`src/rtl/veda_pkg.sv`:
```
// veda_pkg: shared widths, memory mode encodings and the record types used by
// the veda command scheduler and its write buffer.
package veda_pkg;

  localparam int ADDR_W = 5;
  localparam int DATA_W = 32;

  localparam logic MODE_SCRIBBLE  = 1'b0;
  localparam logic MODE_INTERPRET = 1'b1;

  typedef logic [ADDR_W-1:0] addr_t;
  typedef logic [DATA_W-1:0] data_t;

  // One buffered write.
  typedef struct packed {
    addr_t addr;
    data_t data;
  } wentry_t;

  // One stage of the read response pipeline.
  typedef struct packed {
    logic  valid;
    logic  fwd;
    data_t data;
  } rsp_stage_t;

  // Per-cycle issue choice, encoded as {head_valid, read_needs_memory}.
  typedef enum logic [1:0] {
    ISSUE_IDLE  = 2'b00,
    ISSUE_READ  = 2'b01,
    ISSUE_WRITE = 2'b10,
    ISSUE_BOTH  = 2'b11
  } issue_e;

endpackage

```
`src/rtl/veda_sched_if.sv`:
```
// veda_sched_if: request/response channels and the memory command bus of the
// veda scheduler. master = client plus memory side, slave = the scheduler.
interface veda_sched_if #(
  parameter int WBUF_DEPTH = 4
);
  import veda_pkg::*;

  localparam int CNT_W = $clog2(WBUF_DEPTH) + 1;

  logic             wr_valid;
  logic             wr_ready;
  addr_t            wr_addr;
  data_t            wr_data;
  logic             rd_valid;
  logic             rd_ready;
  addr_t            rd_addr;
  logic             rsp_valid;
  data_t            rsp_data;
  logic [CNT_W-1:0] wbuf_count;
  logic             mem_mode;
  logic             mem_we;
  addr_t            mem_addr_a;
  addr_t            mem_addr_b;
  data_t            mem_data_in;
  data_t            mem_data_out;

  modport master (
    output wr_valid, wr_addr, wr_data, rd_valid, rd_addr, mem_data_out,
    input  wr_ready, rd_ready, rsp_valid, rsp_data, wbuf_count,
           mem_mode, mem_we, mem_addr_a, mem_addr_b, mem_data_in
  );

  modport slave (
    input  wr_valid, wr_addr, wr_data, rd_valid, rd_addr, mem_data_out,
    output wr_ready, rd_ready, rsp_valid, rsp_data, wbuf_count,
           mem_mode, mem_we, mem_addr_a, mem_addr_b, mem_data_in
  );

endinterface

```
`src/rtl/veda_wbuf.sv`:
```
// veda_wbuf: circular write buffer with head/tail pointers and an associative
// search port returning the newest entry matching a given address.
// Callers only push when not full and only pop when not empty.
module veda_wbuf
  import veda_pkg::*;
#(
  parameter  int DEPTH = 4,
  localparam int PTR_W = $clog2(DEPTH),
  localparam int CNT_W = PTR_W + 1
) (
  input  logic             clk,
  input  logic             rst,
  input  logic             i_push,
  input  wentry_t          i_entry,
  input  logic             i_pop,
  output wentry_t          o_head,
  output logic             o_empty,
  output logic             o_full,
  output logic [CNT_W-1:0] o_count,
  input  addr_t            i_search_addr,
  output logic             o_hit,
  output data_t            o_hit_data
);

  wentry_t          r_mem [DEPTH];
  logic [PTR_W-1:0] r_head;
  logic [PTR_W-1:0] r_tail;
  logic [CNT_W-1:0] r_count;

  // Entry storage: written at the tail on every accepted push.
  // NOTE: the entry array is not reset; validity is tracked only by r_count, so stale contents are never used.
  always_ff @(posedge clk) begin
    if (i_push) r_mem[r_tail] <= i_entry;
  end

  // Pointer and occupancy bookkeeping.
  // NOTE: non-blocking assignments, so each register is updated from the pre-edge values of the others.
  always_ff @(posedge clk or posedge rst) begin
    if (rst) begin
      r_head  <= '0;
      r_tail  <= '0;
      r_count <= '0;
    end else begin
      if (i_push) r_tail <= r_tail + 1'b1;
      if (i_pop)  r_head <= r_head + 1'b1;
      r_count <= r_count + CNT_W'(i_push) - CNT_W'(i_pop);
    end
  end

  assign o_head  = r_mem[r_head];
  assign o_empty = (r_count == '0);
  assign o_full  = (r_count == CNT_W'(DEPTH));
  assign o_count = r_count;

  // Newest-match search: scan oldest to newest so the last hit wins.
  // NOTE: every output gets a default before the loop, so no path can infer a latch.
  always_comb begin
    logic [PTR_W-1:0] w_idx;
    o_hit      = 1'b0;
    o_hit_data = '0;
    w_idx      = '0;
    for (int i = 0; i < DEPTH; i++) begin
      w_idx = r_head + PTR_W'(i);
      if ((CNT_W'(i) < r_count) && (r_mem[w_idx].addr == i_search_addr)) begin
        o_hit      = 1'b1;
        o_hit_data = r_mem[w_idx].data;
      end
    end
  end

endmodule

```
`src/rtl/veda_sched.sv`:
```
// veda_sched: packs at most one buffered write and one read per cycle into a
// registered command for the 32x32 veda memory, never with addr_a == addr_b,
// and returns read data in order three cycles after acceptance.
// Optional feature macro: VEDA_SCHED_FWD_EN (forward reads from the write
// buffer; when undefined, reads that match a buffered write stall instead).
module veda_sched
  import veda_pkg::*;
#(
  parameter int WBUF_DEPTH = 4
) (
  input logic         clk,
  input logic         rst,
  veda_sched_if.slave bus
);

  localparam int CNT_W = $clog2(WBUF_DEPTH) + 1;

  logic             w_full;
  logic             w_empty;
  logic             w_hit;
  data_t            w_hit_data;
  wentry_t          w_head;
  wentry_t          w_wr_entry;
  logic [CNT_W-1:0] w_count;
  logic             w_wr_ready;
  logic             w_rd_ready;
  logic             w_wr_acc;
  logic             w_rd_acc;
  logic             w_fwd;
  logic             w_rd_mem;
  logic             w_pop;
  issue_e           w_issue;

  logic             w_mode;
  logic             w_we;
  addr_t            w_addr_a;
  addr_t            w_addr_b;
  data_t            w_data_in;

  logic             r_mode;
  logic             r_we;
  addr_t            r_addr_a;
  addr_t            r_addr_b;
  data_t            r_data_in;
  rsp_stage_t       r_p0;
  rsp_stage_t       r_p1;
  logic             r_rsp_valid;
  data_t            r_rsp_data;

  assign w_wr_ready = !rst && !w_full;
`ifdef VEDA_SCHED_FWD_EN
  assign w_rd_ready = !rst;
  assign w_fwd      = w_rd_acc && w_hit;
`else
  assign w_rd_ready = !rst && !w_hit;
  assign w_fwd      = 1'b0;
`endif

  assign w_wr_acc   = bus.wr_valid && w_wr_ready;
  assign w_rd_acc   = bus.rd_valid && w_rd_ready;
  assign w_rd_mem   = w_rd_acc && !w_fwd;
  assign w_pop      = !w_empty;
  assign w_issue    = issue_e'({w_pop, w_rd_mem});
  assign w_wr_entry = '{addr: bus.wr_addr, data: bus.wr_data};

  // The search sees only entries present at the start of the cycle, so a
  // write accepted alongside a read is ordered after that read.
  veda_wbuf #(.DEPTH(WBUF_DEPTH)) u_wbuf (
    .clk           (clk),
    .rst           (rst),
    .i_push        (w_wr_acc),
    .i_entry       (w_wr_entry),
    .i_pop         (w_pop),
    .o_head        (w_head),
    .o_empty       (w_empty),
    .o_full        (w_full),
    .o_count       (w_count),
    .i_search_addr (bus.rd_addr),
    .o_hit         (w_hit),
    .o_hit_data    (w_hit_data)
  );

  // Next memory command; the unused port always points at the inverted
  // address so the two addresses can never collide.
  always_comb begin
    w_mode    = MODE_SCRIBBLE;
    w_we      = 1'b0;
    w_addr_a  = r_addr_a;
    w_addr_b  = r_addr_b;
    w_data_in = r_data_in;
    unique case (w_issue)
      ISSUE_BOTH: begin
        w_mode    = MODE_INTERPRET;
        w_we      = 1'b1;
        w_addr_a  = w_head.addr;
        w_addr_b  = bus.rd_addr;
        w_data_in = w_head.data;
      end
      ISSUE_WRITE: begin
        w_we      = 1'b1;
        w_addr_a  = w_head.addr;
        w_addr_b  = ~w_head.addr;
        w_data_in = w_head.data;
      end
      ISSUE_READ: begin
        w_mode    = MODE_INTERPRET;
        w_addr_a  = ~bus.rd_addr;
        w_addr_b  = bus.rd_addr;
      end
      ISSUE_IDLE: ;
    endcase
  end

  // Registered memory command.
  always_ff @(posedge clk or posedge rst) begin
    if (rst) begin
      r_mode    <= MODE_SCRIBBLE;
      r_we      <= 1'b0;
      r_addr_a  <= '0;
      r_addr_b  <= '0;
      r_data_in <= '0;
    end else begin
      r_mode    <= w_mode;
      r_we      <= w_we;
      r_addr_a  <= w_addr_a;
      r_addr_b  <= w_addr_b;
      r_data_in <= w_data_in;
    end
  end

  // Response pipeline: accept -> memory sample -> response register.
  always_ff @(posedge clk or posedge rst) begin
    if (rst) begin
      r_p0        <= '0;
      r_p1        <= '0;
      r_rsp_valid <= 1'b0;
      r_rsp_data  <= '0;
    end else begin
      r_p0        <= '{valid: w_rd_acc, fwd: w_fwd, data: (w_fwd ? w_hit_data : '0)};
      r_p1        <= r_p0;
      r_rsp_valid <= r_p1.valid;
      if (r_p1.valid) r_rsp_data <= r_p1.fwd ? r_p1.data : bus.mem_data_out;
    end
  end

  assign bus.wr_ready    = w_wr_ready;
  assign bus.rd_ready    = w_rd_ready;
  assign bus.rsp_valid   = r_rsp_valid;
  assign bus.rsp_data    = r_rsp_data;
  assign bus.wbuf_count  = w_count;
  assign bus.mem_mode    = r_mode;
  assign bus.mem_we      = r_we;
  assign bus.mem_addr_a  = r_addr_a;
  assign bus.mem_addr_b  = r_addr_b;
  assign bus.mem_data_in = r_data_in;

endmodule

```
`src/flat_wrapper.sv`:
```
// flat-port wrapper written by rule: the top's interface ports become plain ports
module veda_sched_flat import veda_pkg::*;
#(
  parameter int WBUF_DEPTH = 4
)
  (clk, rst, bus_wr_valid, bus_wr_addr, bus_wr_data, bus_rd_valid, bus_rd_addr, bus_mem_data_out, bus_wr_ready, bus_rd_ready, bus_rsp_valid, bus_rsp_data, bus_wbuf_count, bus_mem_mode, bus_mem_we, bus_mem_addr_a, bus_mem_addr_b, bus_mem_data_in);
  veda_sched_if #(.WBUF_DEPTH(WBUF_DEPTH)) bus_i ();
  input logic clk;
  input logic rst;
  input wire logic [$bits(bus_i.wr_valid)-1:0] bus_wr_valid;
  input wire logic [$bits(bus_i.wr_addr)-1:0] bus_wr_addr;
  input wire logic [$bits(bus_i.wr_data)-1:0] bus_wr_data;
  input wire logic [$bits(bus_i.rd_valid)-1:0] bus_rd_valid;
  input wire logic [$bits(bus_i.rd_addr)-1:0] bus_rd_addr;
  input wire logic [$bits(bus_i.mem_data_out)-1:0] bus_mem_data_out;
  output wire logic [$bits(bus_i.wr_ready)-1:0] bus_wr_ready;
  output wire logic [$bits(bus_i.rd_ready)-1:0] bus_rd_ready;
  output wire logic [$bits(bus_i.rsp_valid)-1:0] bus_rsp_valid;
  output wire logic [$bits(bus_i.rsp_data)-1:0] bus_rsp_data;
  output wire logic [$bits(bus_i.wbuf_count)-1:0] bus_wbuf_count;
  output wire logic [$bits(bus_i.mem_mode)-1:0] bus_mem_mode;
  output wire logic [$bits(bus_i.mem_we)-1:0] bus_mem_we;
  output wire logic [$bits(bus_i.mem_addr_a)-1:0] bus_mem_addr_a;
  output wire logic [$bits(bus_i.mem_addr_b)-1:0] bus_mem_addr_b;
  output wire logic [$bits(bus_i.mem_data_in)-1:0] bus_mem_data_in;
  assign bus_i.wr_valid = bus_wr_valid;
  assign bus_i.wr_addr = bus_wr_addr;
  assign bus_i.wr_data = bus_wr_data;
  assign bus_i.rd_valid = bus_rd_valid;
  assign bus_i.rd_addr = bus_rd_addr;
  assign bus_i.mem_data_out = bus_mem_data_out;
  assign bus_wr_ready = bus_i.wr_ready;
  assign bus_rd_ready = bus_i.rd_ready;
  assign bus_rsp_valid = bus_i.rsp_valid;
  assign bus_rsp_data = bus_i.rsp_data;
  assign bus_wbuf_count = bus_i.wbuf_count;
  assign bus_mem_mode = bus_i.mem_mode;
  assign bus_mem_we = bus_i.mem_we;
  assign bus_mem_addr_a = bus_i.mem_addr_a;
  assign bus_mem_addr_b = bus_i.mem_addr_b;
  assign bus_mem_data_in = bus_i.mem_data_in;
  veda_sched #(.WBUF_DEPTH(WBUF_DEPTH)) u_core (.clk(clk), .rst(rst), .bus(bus_i));
endmodule
```
`config.mk`:
```
export PLATFORM = ihp-sg13g2
export DESIGN_NAME = veda_sched_flat
export DESIGN_NICKNAME = d
export VERILOG_FILES = /design/src/rtl/veda_pkg.sv /design/src/rtl/veda_sched_if.sv /design/src/rtl/veda_wbuf.sv /design/src/rtl/veda_sched.sv /design/src/flat_wrapper.sv
export SDC_FILE = /design/constraint.sdc
export NUM_CORES = 1
export LEC_CHECK = 0
export ABC_AREA = 1
export BUFFER_PORTS_ARGS = -buffer_cell sg13g2_buf_2
export CORE_AREA = 24 24 212 215
export DETAILED_ROUTE_END_ITERATION = 16
export DIE_AREA = 0 0 236 239
export PLACE_DENSITY = 0.81
export SETUP_SLACK_MARGIN = 0.3
export SYNTH_ARGS = -nofsm -noshare
export SYNTH_HDL_FRONTEND = slang
export SYNTH_SLANG_ARGS = --single-unit
```
`constraint.sdc`:
```
create_clock -name clk -period 2.5 [get_ports clk]
set_clock_uncertainty 0.2 [all_clocks]
set_input_delay 0.125 -clock clk [delete_from_list [all_inputs] [get_ports clk]]
set_output_delay 0.125 -clock clk [all_outputs]
set_load 0.01 [all_outputs]
```
==> impl_metrics.toml, run 1 <==
[run_status]
outcome = "finished clean"

[detailed_routing]
wl_per_cell_um = 25.2
routed_wirelength_um = 41300
ant_nets = 0
drt_pass1_iterations = 4
drc = 0
viasPerCell = 5.61
drt-initial-drc-count = 416
vias = 9183

[timing]
worstMarginPinSlew_ns = 0.312
slew_headroom = 0.875
setup_tns_ns = 0
rsz0062_at_grt = "false"
slew_viol_final = 0
drv_fanout = 0
hold_viol = 0
finalCriticalPeriod_ns = 2.03
fmax_ghz = 0.492
timing.final.crit_share = 0.813
setup-violations-final = 0
hold_slack_ns = 0.00395

[worst_setup_path]
cp_max_fo = 8
worstSetupPathType = "register to register"
cp_top_family = "simple AND/OR/NAND/NOR gates"
crit_path_top_delay_cell = "dfrbpq_2"
worstSetupEndpointType = "register"
arrival_ns = 2.00
path_cells = "buf_1, buf_2, nand2_1, nand3_1, nand2_1, nand2_1, nand2_1, nand2_1, nor2b_1, nand2_1, nand2_1, nor2b_2, nand3_1, buf_2, nand2_2, nand2_1, nand2_1"
cp_common_cell = "nand2_1"
critical_path.max_stage_delay_ns = 0.25
worst_setup_path_start_kind = "register"
critPathBufInv = 3
crit_required_ns = 2.46

[power_and_ir_drop]
vdd_drop_max_uv = 12800
power.density_nw_per_um2 = 572
p_leak_nw = 786

[layout]
nNetsFinal = 1712
final_cells = 1636
syn_to_final_growth_pct = 28.3
drive_gt1_frac = 0.138
antenna_cells = 0
n_fill_cell = 1499

[logic_synthesis]
syn_inst = 1162
yosysWarnings = 1
synth_xor_area_frac = 0.00954
synth-simple-area-share = 0.148
netlist_area_um2 = 19800
synth.avg_cell_area_um2 = 17.0
synth-compound-area-share = 0.140
ys_types = 26
ys_seq_area_frac = 0.577
synth_comb_area_leader = "simple AND/OR/NAND/NOR gates"
synthMuxAreaShare = 0.0587
ys_ff_latch = 233

[floorplanning]
die_w_um = 236
core_area_um2 = 34800
die_area_um2 = 56400
die_h_um = 239
initial_core_util = 0.569
io_pins = 160
rows = 49
tap_cells = 0

[min_path]
min_path_type = "register to register"

[global_route]
antenna_found_initial = 0
grt_pass1_vias = 9338
track_usage = 0.0945
grt_pass1_wl_um = 63800
grt_max_degree = 9
grt_overflow = 0

[cts]
cts_tree = "built"
clk_pin_slew_ns = 0.03
htree_levels = 3
cts_buffers = 39
clkSinkCount = 233
clockRootBuffer = "buf_8"
cts_buffer_depth = 3
clock_latency_ns = 0.28

[placed_design]
placed_cells = 1513
gp_congestion = 0.578
port_buffers = 159
place_hpwl_um = 29500

[run]
cap_violations = 0
flip-flops by register name (all words and copies together), names as in the netlist:
register,cells
u_core.bus.rsp_data,32
u_core.bus.mem_addr_b,5
u_core.u_wbuf.r_tail,2
u_core.u_wbuf.o_count,3
u_core.u_wbuf.r_head,2
u_core.bus.mem_mode,1
u_core.u_wbuf.r_mem,148
u_core.bus.mem_we,1
u_core.bus.rsp_valid,1
u_core.bus.mem_addr_a,5
u_core.r_p1,1
u_core.bus.mem_data_in,32
cells in the final DEF (no fill, tap or decap):
cell type and n:
inv_1 91, nor2b_1 7, nand3_1 42, tiehi 148, buf_8 9, o21ai_1 260, a21oi_2 2, nor2_2 1
dfrbpq_2 1, nor2_1 53, nor3_1 1, buf_2 167, a21oi_1 42, nand2_1 255, mux2_1 64, xnor2_1 12
dfrbpq_1 232, nand2_2 9, dlygate4sd3_1 78, buf_16 33, nand3b_1 1, inv_8 1, xor2_1 1, and2_1 1
nand2b_1 8, buf_1 115, nor2b_2 2
kinds of logic (layout without fill, tap and decap cells):
kind of cell,count (synthesis),after routing
simple gates,380,380
compound gates,304,304
flops,233,233
buf+inv,167,494
mux,64,64
xor+xnor,13,13
other cells,1,148
area by class of cell:
class	count	area (um2)	area share
inverter	91	508	0.0200
timing repair buffer	360	3620	0.143
clock buffer	42	1710	0.0674
sequential	233	11400	0.450
multi-input combinational	761	7040	0.277
clock inverter	1	5.44	0.000215
tie	148	1070	0.0423
cells in the mapped netlist, drive strengths merged:
master / number / area (um2)
nand2: 264 / 1950
o21ai: 260 / 2360
dfrbpq: 233 / 11400
inv: 91 / 508
buf: 76 / 813
mux2: 64 / 1160
nor2: 54 / 396
a21oi: 44 / 410
nand3: 42 / 381
xnor2: 12 / 174
nor2b: 9 / 88.9
nand2b: 8 / 72.6
and2: 1 / 9.07
nand3b: 1 / 12.7
nor3: 1 / 9.07
tiehi: 1 / 7.26
xor2: 1 / 14.5
stage by stage:
step / instance area, um2 / util / worst slack [ns] / power (W)
floorplan: 20800 / - / 0.496 / 0.0101
global placement: 22400 / 0.643 / 0.395 / 0.0109
detailed placement: 22400 / 0.643 / 0.309 / 0.0111
CTS: 25300 / 0.729 / 0.304 / 0.0145
global route: 25400 / 0.730 / 0.326 / 0.0152
finish: 25400 / 0.730 / 0.468 / 0.0145
worst reg2reg max path, delay by kind of cell (launching register included):
family        cells  stage delay [ns]
flops             1             0.25
simple gates     14             0.98
buf+inv           3             0.49
layer usage:
layer | share of wire | up-vias | track usage | routed length (um)
Metal4 | 0.029 | 0 | 0.00365 | 1180
Metal3 | 0.44 | 181 | 0.147 | 18000
Metal1 | - | 4804 | - | -
Metal5 | 0 | - | 0 | 0
Metal2 | 0.53 | 4198 | 0.236 | 22100
worst paths after layout:
kind,startpoint,to,cells past startpoint,slack (ns)
setup / recovery,u_core.u_wbuf.r_head[0],u_core.bus.mem_addr_a[4],17,0.47
hold / removal,u_core.bus.mem_mode,u_core.r_p1[33],0,0.004
setup reg to reg,u_core.u_wbuf.r_head[0],u_core.bus.mem_addr_a[4],17,0.47
hold reg to reg,u_core.bus.mem_mode,u_core.r_p1[33],0,0.004
max in group asynchronous,rst,u_core.bus.mem_data_in[14],5,1.08
min in group asynchronous,rst,u_core.u_wbuf.o_count[0],4,0.52
what timing repair did:
item / CTS / global route
gates resized for setup: 0 / 6
hold buffers: 78 / 0
setup buffers: 0 / 2
hold endpoints to repair: 189 / 0
endpoints found under the setup margin: 0 / 10
report_power, final:
part / internal, W / switching, W
clock network: 0.00218 / 0.00109
registers: 0.00709 / 0.000569
logic: 0.00148 / 0.00209
total: 0.0108 / 0.00376
Power figures use the tool's default switching activity.
==> run 2, diff against run 1 <==
- ABC_AREA: 1 -> 0
- CORE_AREA: 24 24 212 215 -> 24 24 217 220
- DIE_AREA: 0 0 236 239 -> 0 0 241 244
- PLACE_DENSITY: 0.81 -> 0.77
- clock period: 2.5 -> 1.7 ns (I/O delays scaled with it)
==> impl_metrics.toml, run 2 <==
[timing]
hold_slack_ns = 0.0139
timing.final.crit_share = 1.10
fmax_ghz = 0.533
finalCriticalPeriod_ns = 1.88
setup_ws_ns = -0.175
rsz0062_at_grt = "true"
slew_viol_final = 0
hold_viol = 0
setup-violations-final = 12
slew_headroom = 0.895
drv_fanout = 0
worstMarginPinSlew_ns = 0.263

[floorplanning]
tap_cells = 0
die_w_um = 241
die_area_um2 = 58800
io_pins = 160
initial_core_util = 0.505
rows = 51
die_h_um = 244
core_area_um2 = 37200

[worst_setup_path]
crit_required_ns = 1.67
r2r_start = "u_core.u_wbuf.r_head[0]"
r2r_cells = 13
worstSetupEndpointType = "register"
worst_setup_path_start_kind = "register"
crit_path_top_delay_cell = "dfrbpq_2"
cp_common_cell = "buf_1"
arrival_ns = 1.85
rrSetupSlack_ns = -0.18
critical_path.max_stage_delay_ns = 0.21
r2r_end = "u_core.bus.mem_addr_b[2]"
critPathBufInv = 6
cp_max_fo = 8
path_cells = "buf_8, buf_8, mux2_1, xnor2_1, nand3_1, a221oi_1, buf_1, buf_1, buf_1, a21oi_1, nand3_1, buf_2, mux2_1"
worstSetupPathType = "register to register"
cp_top_family = "buffers and inverters"

[layout]
stdcell_area_um2 = 26100
antenna_cells = 0
multi_input_area_um2 = 6870
final_cell_mix = "244 x mux2_1, 229 x dfrbpq_1, 185 x buf_2, 148 x tiehi, 77 x dlygate4sd3_1"
final_common_cell = "mux2_1"
largest_register_ffs = 148
seq_area_um2 = 11400
syn_to_final_growth_pct = 38.8
largest_register = "u_core.u_wbuf.r_mem"
nNetsFinal = 1276
drive_gt1_frac = 0.245
n_fill_cell = 1443

[global_route]
grt_pass1_wl_um = 56400
track_usage = 0.0840
grt_max_degree = 9
antenna_found_initial = 0
grt_pass1_vias = 7420
grt_overflow = 0

[cts]
htree_levels = 3
cts_buffers = 39
clkSinkCount = 233
clock_latency_ns = 0.29
clockRootBuffer = "buf_8"
cts_tree = "built"
clk_pin_slew_ns = 0.03
cts_buffer_depth = 3

[power_and_ir_drop]
p_leak_nw = 965
finalPower_w = 0.0223
vdd_drop_max_uv = 9400
power.density_nw_per_um2 = 855

[logic_synthesis]
ys_seq_area_frac = 0.607
syn_inst = 673
ys_types = 32
yosysWarnings = 1
synth_most_common_cell = "mux2_1"
yosys.area.top_type = "dfrbpq_1"
synth_top_area_frac = 0.607
synth_ff_type = "dfrbpq_1"
synth.avg_cell_area_um2 = 27.9
synthTopCellsByCount = "244 x mux2_1, 233 x dfrbpq_1, 34 x mux4_1, 22 x xnor2_1, 21 x buf_2"
ys_top_cells_by_area = "dfrbpq_1 61%, mux2_1 24%, mux4_1 6.9%"
ys_ff_latch = 233
netlist_area_um2 = 18800

[detailed_routing]
drt-initial-drc-count = 289
route.metal3.wl_um = 17200
wl_metal4_um = 385
viasPerCell = 5.76
ant_nets = 0
vias = 6913
routed_wirelength_um = 39300
drc = 0
wirelength_metal2_um = 21700
drt_pass1_iterations = 4
wl_per_cell_um = 32.7

[placed_design]
placed_area_um2 = 21600
gp_congestion = 0.602
port_buffers = 159
place_hpwl_um = 26000

[min_path]
hold_end = "u_core.r_p1[33]"
worst_hold_startpoint = "u_core.bus.mem_mode"
hold_depth = 0
min_path_type = "register to register"

[run_status]
outcome = "finished, violations left"
violations = "setup timing"

[run]
cap_violations = 0
[run 2: cell types whose count changed after synthesis, moves of 14 or more]
cell	change
a21oi_1	-23
buf_1	-14
inv_1	-79
mux2_1	+180
mux4_1	+34
nand2_1	-251
nand3_1	-33
nor2_1	-39
o21ai_1	-253
[run 2: layout make-up]
type / count / area share
tie cells: 148 / 0.0412
multi-input cells: 381 / 0.263
clock buffers: 42 / 0.0655
flip-flops and latches: 233 / 0.438
repair buffers: 383 / 0.189
clock inverters: 1 / 0.000209
inverters: 12 / 0.00334
[run 2: how the worst max path moves through the flow]
| stage | from | to | slack [ns] | depth (start not counted) |
|---|---|---|---|---|
| floorplan | u_core.u_wbuf.r_head[0] | u_core.bus.mem_addr_b[1] | 0.07 | 10 |
| global placement | u_core.u_wbuf.r_head[0] | u_core.bus.mem_addr_b[1] | -0.003 | 10 |
| detailed placement | u_core.u_wbuf.o_count[0] | u_core.u_wbuf.r_mem[0][15] | -0.16 | 9 |
| CTS | u_core.u_wbuf.r_head[0] | bus_rd_ready | -0.17 | 9 |
| global route | u_core.u_wbuf.r_head[0] | bus_rd_ready | -0.29 | 9 |
| finish | u_core.u_wbuf.r_head[0] | u_core.bus.mem_addr_b[2] | -0.18 | 13 |
[run 2: through the flow]
step	util	setup TNS (ns)	worst slack [ns]	instances
finish	0.701	-1.72	-0.175	1200
global route	0.701	-3.02	-0.291	1200
CTS	0.687	-1.07	-0.171	1181
detailed placement	0.580	-1.63	-0.158	1018
global placement	0.580	-0.00855	-0.00308	1016
floorplan	-	0	0.0724	820
[run 2: power by group]
group          switching, W  total [W]  internal [W]
registers          0.000968     0.0116        0.0107
clock network       0.00164    0.00484       0.00320
logic               0.00208    0.00581       0.00374
total               0.00468     0.0223        0.0176
[run 2: kinds of logic (layout without fill, tap and decap cells)]
logic type,count (synthesis),count (layout),share of synthesized area
XOR/XNOR,24,24,0.0185
AO/OA/AOI/OAI,30,30,0.0155
buffers and inverters,58,438,0.0297
AND/OR/NAND/NOR,48,48,0.0230
multiplexers,279,279,0.306
flip-flops,233,233,0.607
other,1,148,0.000386
[run 2: per-layer routing]
layer | track usage | share of wire
Metal2 | 0.207 | 0.55
Metal5 | 0 | 0
Metal3 | 0.136 | 0.44
Metal4 | 0.00120 | 0.0098
[run 2: repair_timing]
item                                    4_1_cts  5_1_grt
endpoints found under the setup margin      184      170
resized for setup                           100       36
setup buffers                                43       19
pin swaps                                     9       10
endpoints found under the hold margin       196        0
hold buffers                                 77        0
